<file path="src/rtl/audio_pkg.sv">
// audio_pkg: note codes, effect ids, effect lengths and note sequences shared by the audio arbiter
package audio_pkg;
  localparam logic [4:0] NOTE_REST = 5'd0;
  localparam logic [4:0] NOTE_L_C = 5'd1, NOTE_L_D = 5'd2, NOTE_L_E = 5'd3, NOTE_L_F = 5'd4;
  localparam logic [4:0] NOTE_L_G = 5'd5, NOTE_L_GS = 5'd6, NOTE_L_A = 5'd7, NOTE_L_B = 5'd8;
  localparam logic [4:0] NOTE_M_C = 5'd9, NOTE_M_D = 5'd10, NOTE_M_E = 5'd11, NOTE_M_F = 5'd12;
  localparam logic [4:0] NOTE_M_G = 5'd13, NOTE_M_GS = 5'd14, NOTE_M_A = 5'd15, NOTE_M_B = 5'd16;
  localparam logic [1:0] SFX_NONE = 2'd0, SFX_DROP = 2'd1, SFX_CLEAR = 2'd2, SFX_OVER = 2'd3;
  localparam int LEN_DROP = 2, LEN_CLEAR = 4, LEN_OVER = 8;
  localparam logic [1:0][4:0] DROP_SEQ = {NOTE_L_C, NOTE_L_G};
  localparam logic [3:0][4:0] CLEAR_SEQ = {NOTE_M_B, NOTE_M_G, NOTE_M_E, NOTE_M_C};
  localparam logic [7:0][4:0] OVER_SEQ = {NOTE_L_C, NOTE_L_E, NOTE_L_G, NOTE_L_A,
                                          NOTE_L_B, NOTE_M_C, NOTE_M_D, NOTE_M_E};
  typedef enum logic [1:0] {IDLE, PLAY, GAP} state_t;
  function automatic logic [1:0] top_id(input logic [2:0] v);
    return v[2] ? SFX_OVER : v[1] ? SFX_CLEAR : v[0] ? SFX_DROP : SFX_NONE;
  endfunction
  function automatic logic [2:0] last_step(input logic [1:0] id);
    return id == SFX_OVER ? 3'(LEN_OVER - 1) : id == SFX_CLEAR ? 3'(LEN_CLEAR - 1) : 3'(LEN_DROP - 1);
  endfunction
endpackage

</file>
<file path="src/rtl/sfx_rom.sv">
// sfx_rom: combinational (effect id, step) to note-code lookup; out-of-range steps return rest
module sfx_rom
  import audio_pkg::*;
(
  input  logic [1:0] id,
  input  logic [2:0] step,
  output logic [4:0] note
);
  always_comb
    note = id == SFX_OVER ? OVER_SEQ[step] :
           id == SFX_CLEAR && step < 3'(LEN_CLEAR) ? CLEAR_SEQ[step[1:0]] :
           id == SFX_DROP && step < 3'(LEN_DROP) ? DROP_SEQ[step[0]] : NOTE_REST;
endmodule

</file>
<file path="src/rtl/audio_arbiter.sv">
// audio_arbiter: shares the tone generator between music and sound effects.
// Define AUDIO_ARB_GAP_EN for one silent step between the final effect and resumed music.
module audio_arbiter
  import audio_pkg::*;
#(
  parameter int STEP_CYCLES = 3_125_000
) (
  input  logic       clk,
  input  logic       rst,
  input  logic       music_en,
  input  logic [4:0] music_note,
  input  logic [2:0] level_in,
  input  logic       evt_drop,
  input  logic       evt_clear,
  input  logic       evt_over,
  output logic [4:0] note_out,
  output logic [2:0] level_out,
  output logic       sfx_busy,
  output logic [1:0] sfx_id
);
  localparam int CW = $clog2(STEP_CYCLES);
`ifdef AUDIO_ARB_GAP_EN
  localparam state_t DONE = GAP;
`else
  localparam state_t DONE = IDLE;
`endif
  state_t state, state_n;
  logic [1:0] id, id_n, start_id;
  logic [2:0] step, step_n, pend, pend_n, evt, req;
  logic [CW-1:0] cnt, cnt_n;
  logic [4:0] rom_note;
  logic tick, last, start;
  sfx_rom u_rom (.id(id_n), .step(step_n), .note(rom_note));
  // Pending bits never outrank the playing effect, so only a fresh event can preempt mid-effect.
  always_comb begin
    evt = {evt_over, evt_clear, evt_drop};
    req = pend | evt;
    tick = cnt == CW'(STEP_CYCLES - 1);
    last = state == PLAY && tick && step == last_step(id);
    start_id = state == PLAY && !last ? (top_id(evt) > id ? top_id(evt) : SFX_NONE) : top_id(req);
    start = start_id != SFX_NONE;
    state_n = start ? PLAY : last ? DONE : state == GAP && tick ? IDLE : state;
    cnt_n = start || state == IDLE || tick ? '0 : cnt + 1'b1;
    step_n = start || state != PLAY || last ? '0 : step + 3'(tick);
    id_n = start ? start_id : state == PLAY && !last ? id : SFX_NONE;
    pend_n = start ? req & ~(3'b001 << (start_id - 2'd1)) &
                     (evt_over && start_id == SFX_OVER ? 3'b100 : 3'b111) : req;
  end
  always_ff @(posedge clk)
    if (!rst) begin
      state <= IDLE;
      id <= SFX_NONE;
      step <= '0;
      cnt <= '0;
      pend <= '0;
      note_out <= NOTE_REST;
      level_out <= '0;
      sfx_busy <= 1'b0;
      sfx_id <= SFX_NONE;
    end else begin
      state <= state_n;
      id <= id_n;
      step <= step_n;
      cnt <= cnt_n;
      pend <= pend_n;
      note_out <= state_n == PLAY ? rom_note :
                  state_n == IDLE && music_en && music_note <= NOTE_M_B ? music_note : NOTE_REST;
      level_out <= level_in;
      sfx_busy <= state_n != IDLE;
      sfx_id <= id_n;
    end
endmodule

</file>
<file path="config.mk">
export PLATFORM = ihp-sg13g2
export DESIGN_NAME = audio_arbiter
export DESIGN_NICKNAME = d
export VERILOG_FILES = /design/src/rtl/audio_pkg.sv /design/src/rtl/sfx_rom.sv /design/src/rtl/audio_arbiter.sv
export SDC_FILE = /design/constraint.sdc
export NUM_CORES = 1
export LEC_CHECK = 0
export ABC_CLOCK_PERIOD_IN_PS = 1600
export BUFFER_PORTS_ARGS = -buffer_cell sg13g2_buf_2
export CAP_MARGIN = 20
export CORE_MARGIN = 22
export CORE_UTILIZATION = 53
export DETAILED_ROUTE_END_ITERATION = 10
export MAX_ROUTING_LAYER = Metal4
export PLACE_DENSITY = 0.86
export SYNTH_ARGS = -nofsm -noshare
export SYNTH_HDL_FRONTEND = slang
export SYNTH_SLANG_ARGS = --single-unit
</file>
<file path="constraint.sdc">
create_clock -name clk -period 1.6 [get_ports clk]
set_input_delay 0.08 -clock clk [delete_from_list [all_inputs] [get_ports clk]]
set_output_delay 0.08 -clock clk [all_outputs]
set_load 0.005 [all_outputs]
</file>
Yosys cells after proc, flatten, opt, wreduce, memory -nomap -nowiden

Memories as Yosys holds them, arrays and structs flattened.
Index checks and enable logic that the tools add are counted.

Register bits after elaboration: 41
Latch bits: 0
Bits in writable memories: 0
Bits in read-only memories: 40
Input bits: 14
Output and inout port bits: 11
Memories: 1

Memories:

| name            | words | bits a word | read ports | clocked after memory_dff | wr ports | RTL line      | RTL |
|---|---|---|---|---|---|---|---|
| (no name shown) | 8     | 5           | 1          | 0                        | 0        | sfx_rom.sv:10 | `note = id == SFX_OVER ? OVER_SEQ[step] :` |

Add/subtract/negate cells: 3
$mul: 0
Div/mod/pow operators: 0
Order comparisons: 7
Equality and inequality tests: 12
Shift-type cells: 1
Muxes and demuxes: 28
Bitwise logic cells: 5
Reduce and logical (&&, ||, !) cells: 19

Operator list:

| kind                                                                  | count |
|---|---|
| 5-bit 2-to-1 mux                                                      | 8 |
| 2-bit 2-to-1 mux                                                      | 13 |
| 22-bit by 1-bit adder with 22-bit output, second input constant       | 1 |
| 22-bit equality test, second input constant                           | 1 |
| 2-bit equality test, second input constant                            | 6 |
| 3-bit 2-to-1 mux                                                      | 4 |
| 5-bit binary-select mux with 2-bit select                             | 1 |
| 1-bit logical AND                                                     | 9 |
| 3-bit AND                                                             | 2 |
| 2-bit by 1-bit equality test with 1-bit output, second input constant | 3 |
| 5-bit <= comparator, second input constant                            | 1 |
| 2-bit zero test                                                       | 2 |
| 1-bit logical OR                                                      | 4 |
| 3-bit by 4-bit < comparator with 1-bit output, second input constant  | 1 |
| 2-bit nonzero test                                                    | 2 |
| 3-bit by 1-bit adder with 3-bit output                                | 1 |
| 3-bit equality test                                                   | 1 |
| 2-bit by 3-bit < comparator with 1-bit output, second input constant  | 1 |
| 3-bit by 2-bit < comparator with 1-bit output, second input constant  | 1 |
| 3-bit < comparator, second input constant                             | 1 |
| 3-bit inverter                                                        | 1 |
| 3-bit bitwise OR                                                      | 1 |
| 1-bit by 2-bit left shift with 3-bit output, first input constant     | 1 |
| 2-bit greater-than comparator                                         | 1 |
| 7 further kinds                                                       | 8 |

Depth between registers and ports, before layout

Gate-level depths: netlist of run 1.

Depth in word-level cells: 18
Depth in mapped cells: 11

Hierarchy

Synthesis of run 1 repeated with hierarchy kept, for this count alone.

Cells, all modules: 277
Area, all modules: 4,281.9 um^2

By module, submodules not included:

| module        | instances | cells an instance | area each (um^2) |
|---|---|---|---|
| audio_arbiter | 1         | 259               | 4,095.1 |
| sfx_rom       | 1         | 18                | 186.8 |

Worst setup path after synthesis of run 1

OpenSTA, ideal clock, no wires.

Path kind: reg2reg
Start: register cnt[16]
End: register note_out[0]
Arrival time: 1.465 ns
Required time: 1.483 ns
Slack: 0.019 ns
Cell stages (with the launch flop): 9
Path buffers: 0
Path through: dfrbpq_1 nand4_1 nor4_1 and4_2 nor2_2 mux2_2 nor4_2 a21o_1 a21o_1

Longest elaborated chain between the ends: 16
Elaborated cells on any way between the ends: 37

Ends and longest elaborated chain:

| item                                          | RTL line                                 | RTL |
|---|---|---|
| start, declared                               | audio_arbiter.sv:30                      | `logic [CW-1:0] cnt, cnt_n;` |
| start signal, assigned                        | audio_arbiter.sv:64                      | `cnt <= cnt_n;` |
| 22-bit equality test (*)                      | audio_arbiter.sv:38                      | `tick = cnt == CW'(STEP_CYCLES - 1);` |
| 1-bit logical AND (2 in a row)                | audio_arbiter.sv:39                      | `last = state == PLAY && tick && step == last_step(id);` |
| 1-bit zero test                               | audio_arbiter.sv:40, audio_arbiter.sv:45 |  |
| 1-bit logical AND                             | audio_arbiter.sv:40, audio_arbiter.sv:45 |  |
| 2-bit 2-to-1 mux                              | audio_arbiter.sv:40                      | `start_id = state == PLAY && !last ? (top_id(evt) > id ? top_id(evt) : SFX_NONE) : top_id(req);` |
| 2-bit nonzero test                            | audio_arbiter.sv:41                      | `start = start_id != SFX_NONE;` |
| 1-bit logical OR (2 in a row)                 | audio_arbiter.sv:44                      | `step_n = start \|\| state != PLAY \|\| last ? '0 : step + 3'(tick);` |
| 3-bit 2-to-1 mux                              | audio_arbiter.sv:44                      |  |
| 3-bit by 2-bit < comparator with 1-bit output | sfx_rom.sv:12                            | `id == SFX_DROP && step < 3'(LEN_DROP) ? DROP_SEQ[step[0]] : NOTE_REST;` |
| 1-bit logical AND                             | sfx_rom.sv:12                            |  |
| 5-bit 2-to-1 mux                              | sfx_rom.sv:12                            |  |
| 5-bit 2-to-1 mux                              | sfx_rom.sv:11                            | `id == SFX_CLEAR && step < 3'(LEN_CLEAR) ? CLEAR_SEQ[step[1:0]] :` |
| 5-bit 2-to-1 mux                              | sfx_rom.sv:10                            |  |
| 5-bit 2-to-1 mux (*)                          | audio_arbiter.sv:66                      | `note_out <= state_n == PLAY ? rom_note :` |
| end signal, assigned                          | audio_arbiter.sv:66                      |  |
| end, declared                                 | audio_arbiter.sv:16                      | `output logic [4:0] note_out,` |

Mark *: on every way between the ends. The rest lies on a longest branch, timed or not. The select of a mux whose other input is x is not followed.
A chain may end at the register's enable or synchronous reset.

Final worst setup path of run 1

Start: register cnt[15]
End: register cnt[17]

Longest elaborated chain between the ends: 10
Elaborated cells on any way between the ends: 11

Ends and longest elaborated chain:

| item                           | RTL line            | RTL |
|---|---|---|
| 22-bit equality test           | audio_arbiter.sv:38 |  |
| 1-bit logical AND (2 in a row) | audio_arbiter.sv:39 |  |
| 1-bit zero test                | audio_arbiter.sv:40 |  |
| 1-bit logical AND              | audio_arbiter.sv:40 |  |
| 2-bit 2-to-1 mux               | audio_arbiter.sv:40 |  |
| 2-bit nonzero test             | audio_arbiter.sv:41 |  |
| 1-bit logical OR (2 in a row)  | audio_arbiter.sv:43 | `cnt_n = start \|\| state == IDLE \|\| tick ? '0 : cnt + 1'b1;` |
| 2-bit OR reduction (no line)   | n/a                 |  |

Several ways; a longest one is shown, not always the timed one.

==> results of run 1 <==
[cell type report]
type / count / area [sq um] / share of cell area
Clock buffer: 9 / 130.6 / 0.02429
Clock inverter: 7 / 38.10 / 0.007085
Multi-Input combinational cell: 189 / 2025 / 0.3765
Sequential cell: 41 / 2012 / 0.3742
Inverter: 9 / 48.99 / 0.009109
Tie cell: 41 / 297.6 / 0.05533
Timing Repair Buffer: 95 / 825.6 / 0.1535
[routing by layer]
| metal | routed length [um] | part of all wire | vias to the layer above | track usage |
|---|---|---|---|---|
| Metal5 | 0 | 0 | - | - |
| Metal4 | 281 | 0.037 | 0 | 0.0005382 |
| Metal3 | 3020 | 0.40 | 56 | 0.08871 |
| Metal2 | 4215 | 0.56 | 876 | 0.1642 |
| Metal1 | - | - | 1122 | - |
[logic make-up after synthesis]
group,Yosys count,share of synthesized area
compound gates,36,0.08627
mux,4,0.01903
buf+inv,16,0.03407
simple gates,125,0.2841
other cells,1,0.001770
xor+xnor,24,0.08496
flops,41,0.4898
[where the power goes]
part / total (mW) / internal, mW / switching [mW]
registers: 1.42 / 1.41 / 0.00709
clock network: 0.466 / 0.220 / 0.246
logic: 0.157 / 0.0697 / 0.0869
total: 2.04 / 1.70 / 0.340
[placed cells by master, fill, tap and decap left out, types with 2 or more instances in the layout]
master,instances
and2_1,7
nor2b_1,2
nor3_1,4
a21oi_1,10
nor2_2,11
a21oi_2,2
nor2_1,28
o21ai_1,16
a21o_2,2
and4_1,6
mux2_2,3
buf_4,10
nand3b_1,2
xor2_1,15
nor4_2,5
or3_1,2
dfrbpq_1,39
xnor2_1,9
nand2b_1,8
buf_1,59
tiehi,41
nand3_1,8
dlygate4sd3_1,3
a22oi_1,2
nand2_1,19
nand2_2,2
or2_1,5
dfrbpq_2,2
buf_2,29
a21o_1,3
buf_8,3
nand4_1,8
inv_1,16
nor4_1,2
[critical path, stage by stage, from the launching register on]
cell      delay, ns
dfrbpq_1       0.22
nand2b_1       0.14
nor4_2         0.19
and4_2         0.27
nor2_2         0.05
mux2_2         0.18
nor2_2         0.09
nand4_1        0.10
buf_4          0.12
buf_2          0.09
nor2_2         0.06
[metrics by stage]
step | area (sq um) | utilization | cells | hold WS, ns
floorplan | 4391 | - | 287 | 0.1665
global placement | 4794 | 0.6277 | 339 | 0.2354
detailed placement | 4794 | 0.6277 | 339 | 0.2375
CTS | 5224 | 0.6840 | 383 | 0.01614
global route | 5378 | 0.7042 | 391 | 0.01136
finish | 5378 | 0.7042 | 391 | 0.01899
[how the worst max path moves through the flow]
stage,startpoint,end,cells after the start
after floorplan,cnt[16]$_SDFF_PP0_,note_out[0]$_SDFF_PN0_,8
after global placement,cnt[17]$_SDFF_PP0_,note_out[1]$_SDFF_PN0_,9
after detailed placement,cnt[16]$_SDFF_PP0_,cnt[13]$_SDFF_PP0_,10
after CTS,cnt[19]$_SDFF_PP0_,cnt[13]$_SDFF_PP0_,11
after global routing,cnt[19]$_SDFF_PP0_,note_out[4]$_SDFF_PN0_,11
final,cnt[15]$_SDFF_PP0_,cnt[17]$_SDFF_PP0_,10
[state kept, by name, indices dropped and copies added (netlist names)]
register and flops:
id 2, step 3, note_out 5, cnt 22, sfx_busy 1, state 2
level_out 3, pend 3
[timing repair]
item,in CTS,in global routing
hold buffers,3,0
gates resized for setup,7,19
endpoints found under the hold margin,3,0
setup endpoints to repair,27,34
setup buffers,25,12
pin swaps,11,20
==> run summary, run 1 <==
Worst Min Path Start: music_note[4]
Hold EP: note_out[4]$_SDFF_PN0_
setup slack, reg-to-reg: -0.03 ns
final hold violation count: 0
Critical Path Fanout Max: 5
Initial Util: 0.5369
CTS Buf Count: 9
Final ANT Viol Nets: 0
Post-synth top cells: dfrbpq_1 (41), nor2_1 (36), nand2_1 (21)
flop and latch count out of synthesis: 41
Avg WL per Cell: 19.23 um
reg2reg end: cnt[17]$_SDFF_PP0_
Vias/cell: 5.253
ant diodes: 0
vias in the first global route: 2015
fmax: 0.6124 GHz
Vias: 2054
Yosys top cell by area: dfrbpq_1
fin worst setup slack: -0.03287 ns
Total GRT Usage: 0.08488
outcome: finished with violations
RSZ-0062 raised after global routing: true
max-fanout violation count: 0
largest net degree at the start of global routing: 9
ratio of cells with drive above 1 in the final layout: 0.1867
Power, Total: 2.039 mW
dominant cells by area after synthesis: dfrbpq_1 (49%), nor2_1 (6.4%), xor2_1 (5.3%), nand2_1 (3.7%), o21ai_1 (3.5%)
fill cell count: 382
Startpoint Class: flop
crit path kind: reg -> reg
Synth top area share: 0.4898
Leakage: 164.1 nW
Synth Cell Area: 4101 sq um
Slew HR: 0.8898
global-route wire length before repair: 11.96 mm
IO Pins: 25
initial antenna violation count: 0
cell with the most instances after synthesis: dfrbpq_1
Core Footprint: 7637 sq um
RePlAce Congestion: 0.6467
Starting DRT DRC Count: 112
# clock sinks: 41
chip width: 132.0 um
R2R Path Start: cnt[15]$_SDFF_PP0_
pwr dens: 379.1 nW/um^2
Layout area overhead: 31.15%
hold path depth: 3
Synth Flop Type: dfrbpq_1
nets: 400
max-cap viol count: 0
DPL Wire Length: 5.128 mm
R2R cell count: 10
CTS tree: done
Hold Path Class: in -> reg
crit share post-route: 1.021
CTS root buffer: buf_4
die height: 132.0 um
I/O Buffers: 24
Ys Warns: 1
Post-Route WL: 7.517 mm
Worst VDD drop: 3474 uV
register area share after synthesis: 0.4898
Max Root-Sink Buffers: 2
Reg clk slew, reported paths: 0.05 ns
htree depth: 3
Post-Synthesis Cells: 247
GR Overflow Total: 0
CP arrival: 1.74 ns
sum of negative setup slack: -0.4215 ns
clock skew: 0.007059 ns
Tmin final: 1.633 ns
failing checks: negative setup slack
pre-CTS setup slack: -0.1215 ns
residual DRC count: 0
Rows: 23
Die ar.: 17410 sq um
Worst-Margin Slew: 0.2762 ns
number of well taps: 0
clock latency on the worst-skew pair: 0.24 ns
Final Slew Violations: 0
count of final setup violators: 26
TritonRoute pass-1 iters: 4
Synth cell types: 35
Mean Syn Cell Area: 16.60 sq um
crit end category: flop
Critical Path RT: 1.71 ns
Note: power is estimated with default switching activity, not from simulation.
==> inputs of run 2 (changes only) <==
- CORE_ASPECT_RATIO: not set -> 1.75
==> run summary, run 2 (same netlist as run 1, synthesis figures left out) <==
Total GRT Usage: 0.09353
final std cells w/o fill: 395
Critical Path Fanout Max: 6
chip width: 110.5 um
routing usage on Metal3: 0.07420
fill cell count: 334
die height: 160.4 um
Tmin final: 1.717 ns
Reg clk slew, reported paths: 0.05 ns
dpl cells: 345
largest net degree at the start of global routing: 9
max-cap viol count: 0
Rows: 30
ratio of cells with drive above 1 in the final layout: 0.2253
outcome: finished with violations
commonest non-fill, non-tap cells in the layout: buf_1 (56), tiehi (41), dfrbpq_1 (39)
clock latency on the worst-skew pair: 0.23 ns
crit path kind: reg -> reg
Max Root-Sink Buffers: 2
fmax: 0.5825 GHz
GR Util Metal4: 0.002723
number of well taps: 0
crit share post-route: 1.073
nets: 404
post-route core utilization: 0.7329
number of flip-flops in the largest register: 22
I/O Buffers: 24
Vias/cell: 5.767
pre-CTS setup slack: -0.07162 ns
vias in the first global route: 2021
ant diodes: 0
RSZ-0062 raised after global routing: true
Final Slew Violations: 0
Core Footprint: 7512 sq um
Post-Route WL: 8.776 mm
global-route wire length before repair: 12.89 mm
Final ANT Viol Nets: 0
Critical Path RT: 1.71 ns
count of final setup violators: 28
IO Pins: 25
htree depth: 3
final hold violation count: 0
Worst VDD drop: 4097 uV
clock skew: 0.004719 ns
Die ar.: 17720 sq um
DPL Wire Length: 6.033 mm
# clock sinks: 41
CTS root buffer: buf_4
WHS: 0.05504 ns
residual DRC count: 0
initial antenna violation count: 0
crit end category: flop
Vias: 2278
RePlAce Congestion: 0.6332
failing checks: negative setup slack
GR Overflow Total: 0
Worst-Margin Slew: 0.3023 ns
R2R Path Start: cnt[1]$_SDFF_PP0_
Initial Util: 0.5459
pwr dens: 370.1 nW/um^2
fin worst setup slack: -0.1166 ns
max-fanout violation count: 0
Slew HR: 0.8794
Avg WL per Cell: 22.22 um
commonest non-fill, non-tap cell in the layout: buf_1
CTS tree: done
Starting DRT DRC Count: 187
CP Launch Point: cnt[1]$_SDFF_PP0_
CP arrival: 1.83 ns
Metal2 GRT Util: 0.2102
Leakage: 157.8 nW
Worst Min Path Start: music_note[4]
Startpoint Class: flop
TritonRoute pass-1 iters: 4
Hold Path Class: in -> reg
Layout area overhead: 34.25%
Top Usage Layer GRT: Metal2
largest registers: cnt (22), note_out (5)
CTS Buf Count: 9
Top reg by flops: cnt
[run 2: power breakdown]
group	internal, mW	total, mW	switching [mW]
logic	0.0710	0.160	0.0887
clock network	0.220	0.461	0.241
registers	1.41	1.42	0.00688
total	1.70	2.04	0.337
[run 2: worst max-delay path, stage by stage, from the launching register on]
cell,delay (ns)
dfrbpq_1,0.19
nand3_1,0.11
buf_1,0.10
nor4_2,0.18
and4_2,0.27
buf_2,0.09
or2_2,0.09
a21o_1,0.15
nor2_2,0.06
nand4_1,0.06
buf_4,0.15
buf_1,0.10
nor2_2,0.04
[run 2: metrics by stage]
stage	power, mW	cell area (sq um)	TNS, ns
floorplan	1.518	4391	0
global placement	1.568	4828	-1.239
detailed placement	1.571	4828	-1.225
CTS	2.031	5216	-0.003663
global route	2.107	5505	-4.173
finish	2.037	5505	-2.576
[run 2: layer usage]
layer | wire (um) | part of all wire | up-vias
Metal2 | 5106 | 0.58 | 1008
Metal1 | - | - | 1133
Metal3 | 2621 | 0.30 | 137
Metal4 | 1049 | 0.12 | 0
Metal5 | 0 | 0 | -
[run 2: what timing repair did]
item | CTS | global route
hold buffers | 3 | 0
setup buffers | 20 | 12
pin swaps | 8 | 33
hold endpoints to repair | 3 | 0
gates resized for setup | 4 | 42
setup endpoints to repair | 25 | 29
[run 2: path summary, 6_finish.rpt]
kind              cells after the start  slack, ns                     end
setup / recovery                     12      -0.12      cnt[21]$_SDFF_PP0_
hold reg to reg                       2       0.33      pend[2]$_SDFF_PN0_
hold / removal                        3       0.06  note_out[4]$_SDFF_PN0_
setup reg to reg                     12      -0.12      cnt[21]$_SDFF_PP0_
[run 2: area by class of cell]
cell class / instances / area [sq um] / area share
multi-input combinational: 189 / 2054 / 0.3731
sequential: 41 / 2012 / 0.3655
timing repair buffer: 99 / 923.5 / 0.1678
tie: 41 / 297.6 / 0.05405
clock buffer: 9 / 130.6 / 0.02373
inverter: 9 / 48.99 / 0.008899
clock inverter: 7 / 38.10 / 0.006922
==> inputs of run 3 (changes only) <==
- SKIP_CTS_REPAIR_TIMING: not set -> 1
==> run summary, run 3 (same netlist as run 1, synthesis figures left out) <==
outcome: finished with violations
failing checks: negative setup slack
Slew HR: 0.8883
fin worst setup slack: -0.04289 ns
Leakage: 165.4 nW
chip width: 110.5 um
crit path kind: reg -> reg
commonest non-fill, non-tap cell in the layout: tiehi
commonest non-fill, non-tap cells in the layout: tiehi (41), dfrbpq_1 (38), buf_1 (37)
Die ar.: 17720 sq um
dpl cells: 345
Worst path most repeated cell: a21o_1
die height: 160.4 um
clock skew: 0.005500 ns
Worst VDD drop: 4091 uV
CP Launch Point: cnt[20]$_SDFF_PP0_
Clk pwr share: 0.226
htree depth: 3
Post-Route WL: 8.159 mm
Vias/cell: 5.722
vias in the first global route: 1897
Top delay family on crit path: simple AND/OR/NAND/NOR gates
DPL Wire Length: 6.033 mm
ratio of cells with drive above 1 in the final layout: 0.2380
GR Overflow Total: 0
fill cell count: 347
Net Sw Frac: 0.1650
RePlAce Congestion: 0.6332
final hold violation count: 0
Final ANT Viol Nets: 0
max-cap viol count: 0
sequential power share: 0.696
# clock sinks: 41
Logic pwr share: 0.078
Vias: 2140
Top reg by flops: cnt
Sw Pwr: 0.3358 mW
clock latency on the worst-skew pair: 0.23 ns
Critical-path top delay cell: dfrbpq_1
Total GRT Usage: 0.08579
Int Power: 1.700 mW
Startpoint Class: flop
crit share post-route: 1.027
CP Depth: 10
CP arrival: 1.76 ns
hold path depth: 3
Initial Util: 0.5459
Core Footprint: 7512 sq um
Worst-Margin Slew: 0.2801 ns
largest net degree at the start of global routing: 9
R2R Path Start: cnt[20]$_SDFF_PP0_
global-route wire length before repair: 11.80 mm
CP Cell Sequence: nand2b_1 -> nor4_2 -> buf_2 -> nand4_1 -> buf_1 -> or3_1 -> a21o_1 -> and4_1 -> a21o_1 -> a21o_1
initial antenna violation count: 0
max-fanout violation count: 0
Critical Path Fanout Max: 4
pwr dens: 381.5 nW/um^2
count of final setup violators: 24
CTS root buffer: buf_4
RSZ-0062 raised after global routing: true
Tmin final: 1.643 ns
R2R cell count: 10
Reg clk slew, reported paths: 0.05 ns
CTS Buf Count: 9
Critical Path RT: 1.72 ns
Hold Path Class: in -> reg
Layout area overhead: 30.13%
Max Root-Sink Buffers: 2
I/O Buffers: 24
number of well taps: 0
Worst Path Buf+Inv: 2
Critical Path Max Stage Delay: 0.20 ns
Final Slew Violations: 0
largest registers: cnt (22), note_out (5)
Rows: 30
IO Pins: 25
Worst Min Path Start: music_note[4]
crit end category: flop
Avg WL per Cell: 21.82 um
CTS tree: done
TritonRoute pass-1 iters: 4
fmax: 0.6087 GHz
final std cells w/o fill: 374
number of flip-flops in the largest register: 22
Starting DRT DRC Count: 138
ant diodes: 0
residual DRC count: 0
nets: 383
WHS: 0.03403 ns
[run 3: changes by cell type in the layout (fill, tap and decap cells not counted)]
| cell | previous run | this run |
|---|---|---|
| dfrbpq_2 | 2 | 3 |
| buf_4 | 11 | 10 |
| nand2_1 | 20 | 21 |
| a21oi_1 | 11 | 10 |
| nor2_1 | 17 | 16 |
| a21oi_2 | 1 | 2 |
| dfrbpq_1 | 39 | 38 |
| buf_1 | 56 | 37 |
| buf_8 | 4 | 3 |
| nand2_2 | 1 | 0 |
| nor2_2 | 22 | 23 |
[run 3: per-layer routing]
layer | part of all wire | global-route usage | wire length, um | vias up
Metal1 | - | - | - | 1090
Metal2 | 0.60 | 0.1917 | 4904 | 930
Metal3 | 0.30 | 0.06973 | 2486 | 120
Metal4 | 0.094 | 0.001362 | 768 | 0
Metal5 | 0 | - | 0 | -
[run 3: stage by stage]
step	TNS [ns]	setup WS [ns]	total power [mW]	util	cell area, sq um
floorplan	0	0.01869	1.518	-	4391
global placement	-1.239	-0.06529	1.568	0.6428	4828
detailed placement	-1.225	-0.07162	1.571	0.6428	4828
CTS	-1.736	-0.1017	2.025	0.6652	4997
global route	-2.163	-0.1285	2.104	0.7104	5336
finish	-0.4079	-0.04289	2.035	0.7104	5336
[run 3: path summary, 6_finish.rpt]
| kind | end | slack (ns) |
|---|---|---|
| worst min-delay path | note_out[4]$_SDFF_PN0_ | 0.03 |
| worst max-delay path | note_out[0]$_SDFF_PN0_ | -0.04 |
| worst min register to register | pend[2]$_SDFF_PN0_ | 0.33 |
| worst max register to register | note_out[0]$_SDFF_PN0_ | -0.04 |
[run 3: final cells by class]
cell class,count,area [sq um],area share
inverter,9,48.99,0.009181
sequential,41,2014,0.3774
clock inverter,7,38.10,0.007140
tie,41,297.6,0.05576
clock buffer,9,130.6,0.02448
timing repair buffer,78,747.5,0.1401
multi-input combinational,189,2059,0.3859
[run 3: power by group through the flow]
stage                     Sequential (mW)  Clock, mW  Combinational (mW)
after floorplan                      1.43          0              0.0837
final                                1.42      0.461               0.158
after global placement               1.43          0               0.135
after global routing                 1.42      0.513               0.174
after detailed placement             1.43          0               0.137
after CTS                            1.42      0.471               0.138
[run 3: worst min-delay path, cell delays in order]
cell	delay, ns
buf_2	0.06
nand2_1	0.03
a21oi_1	0.05
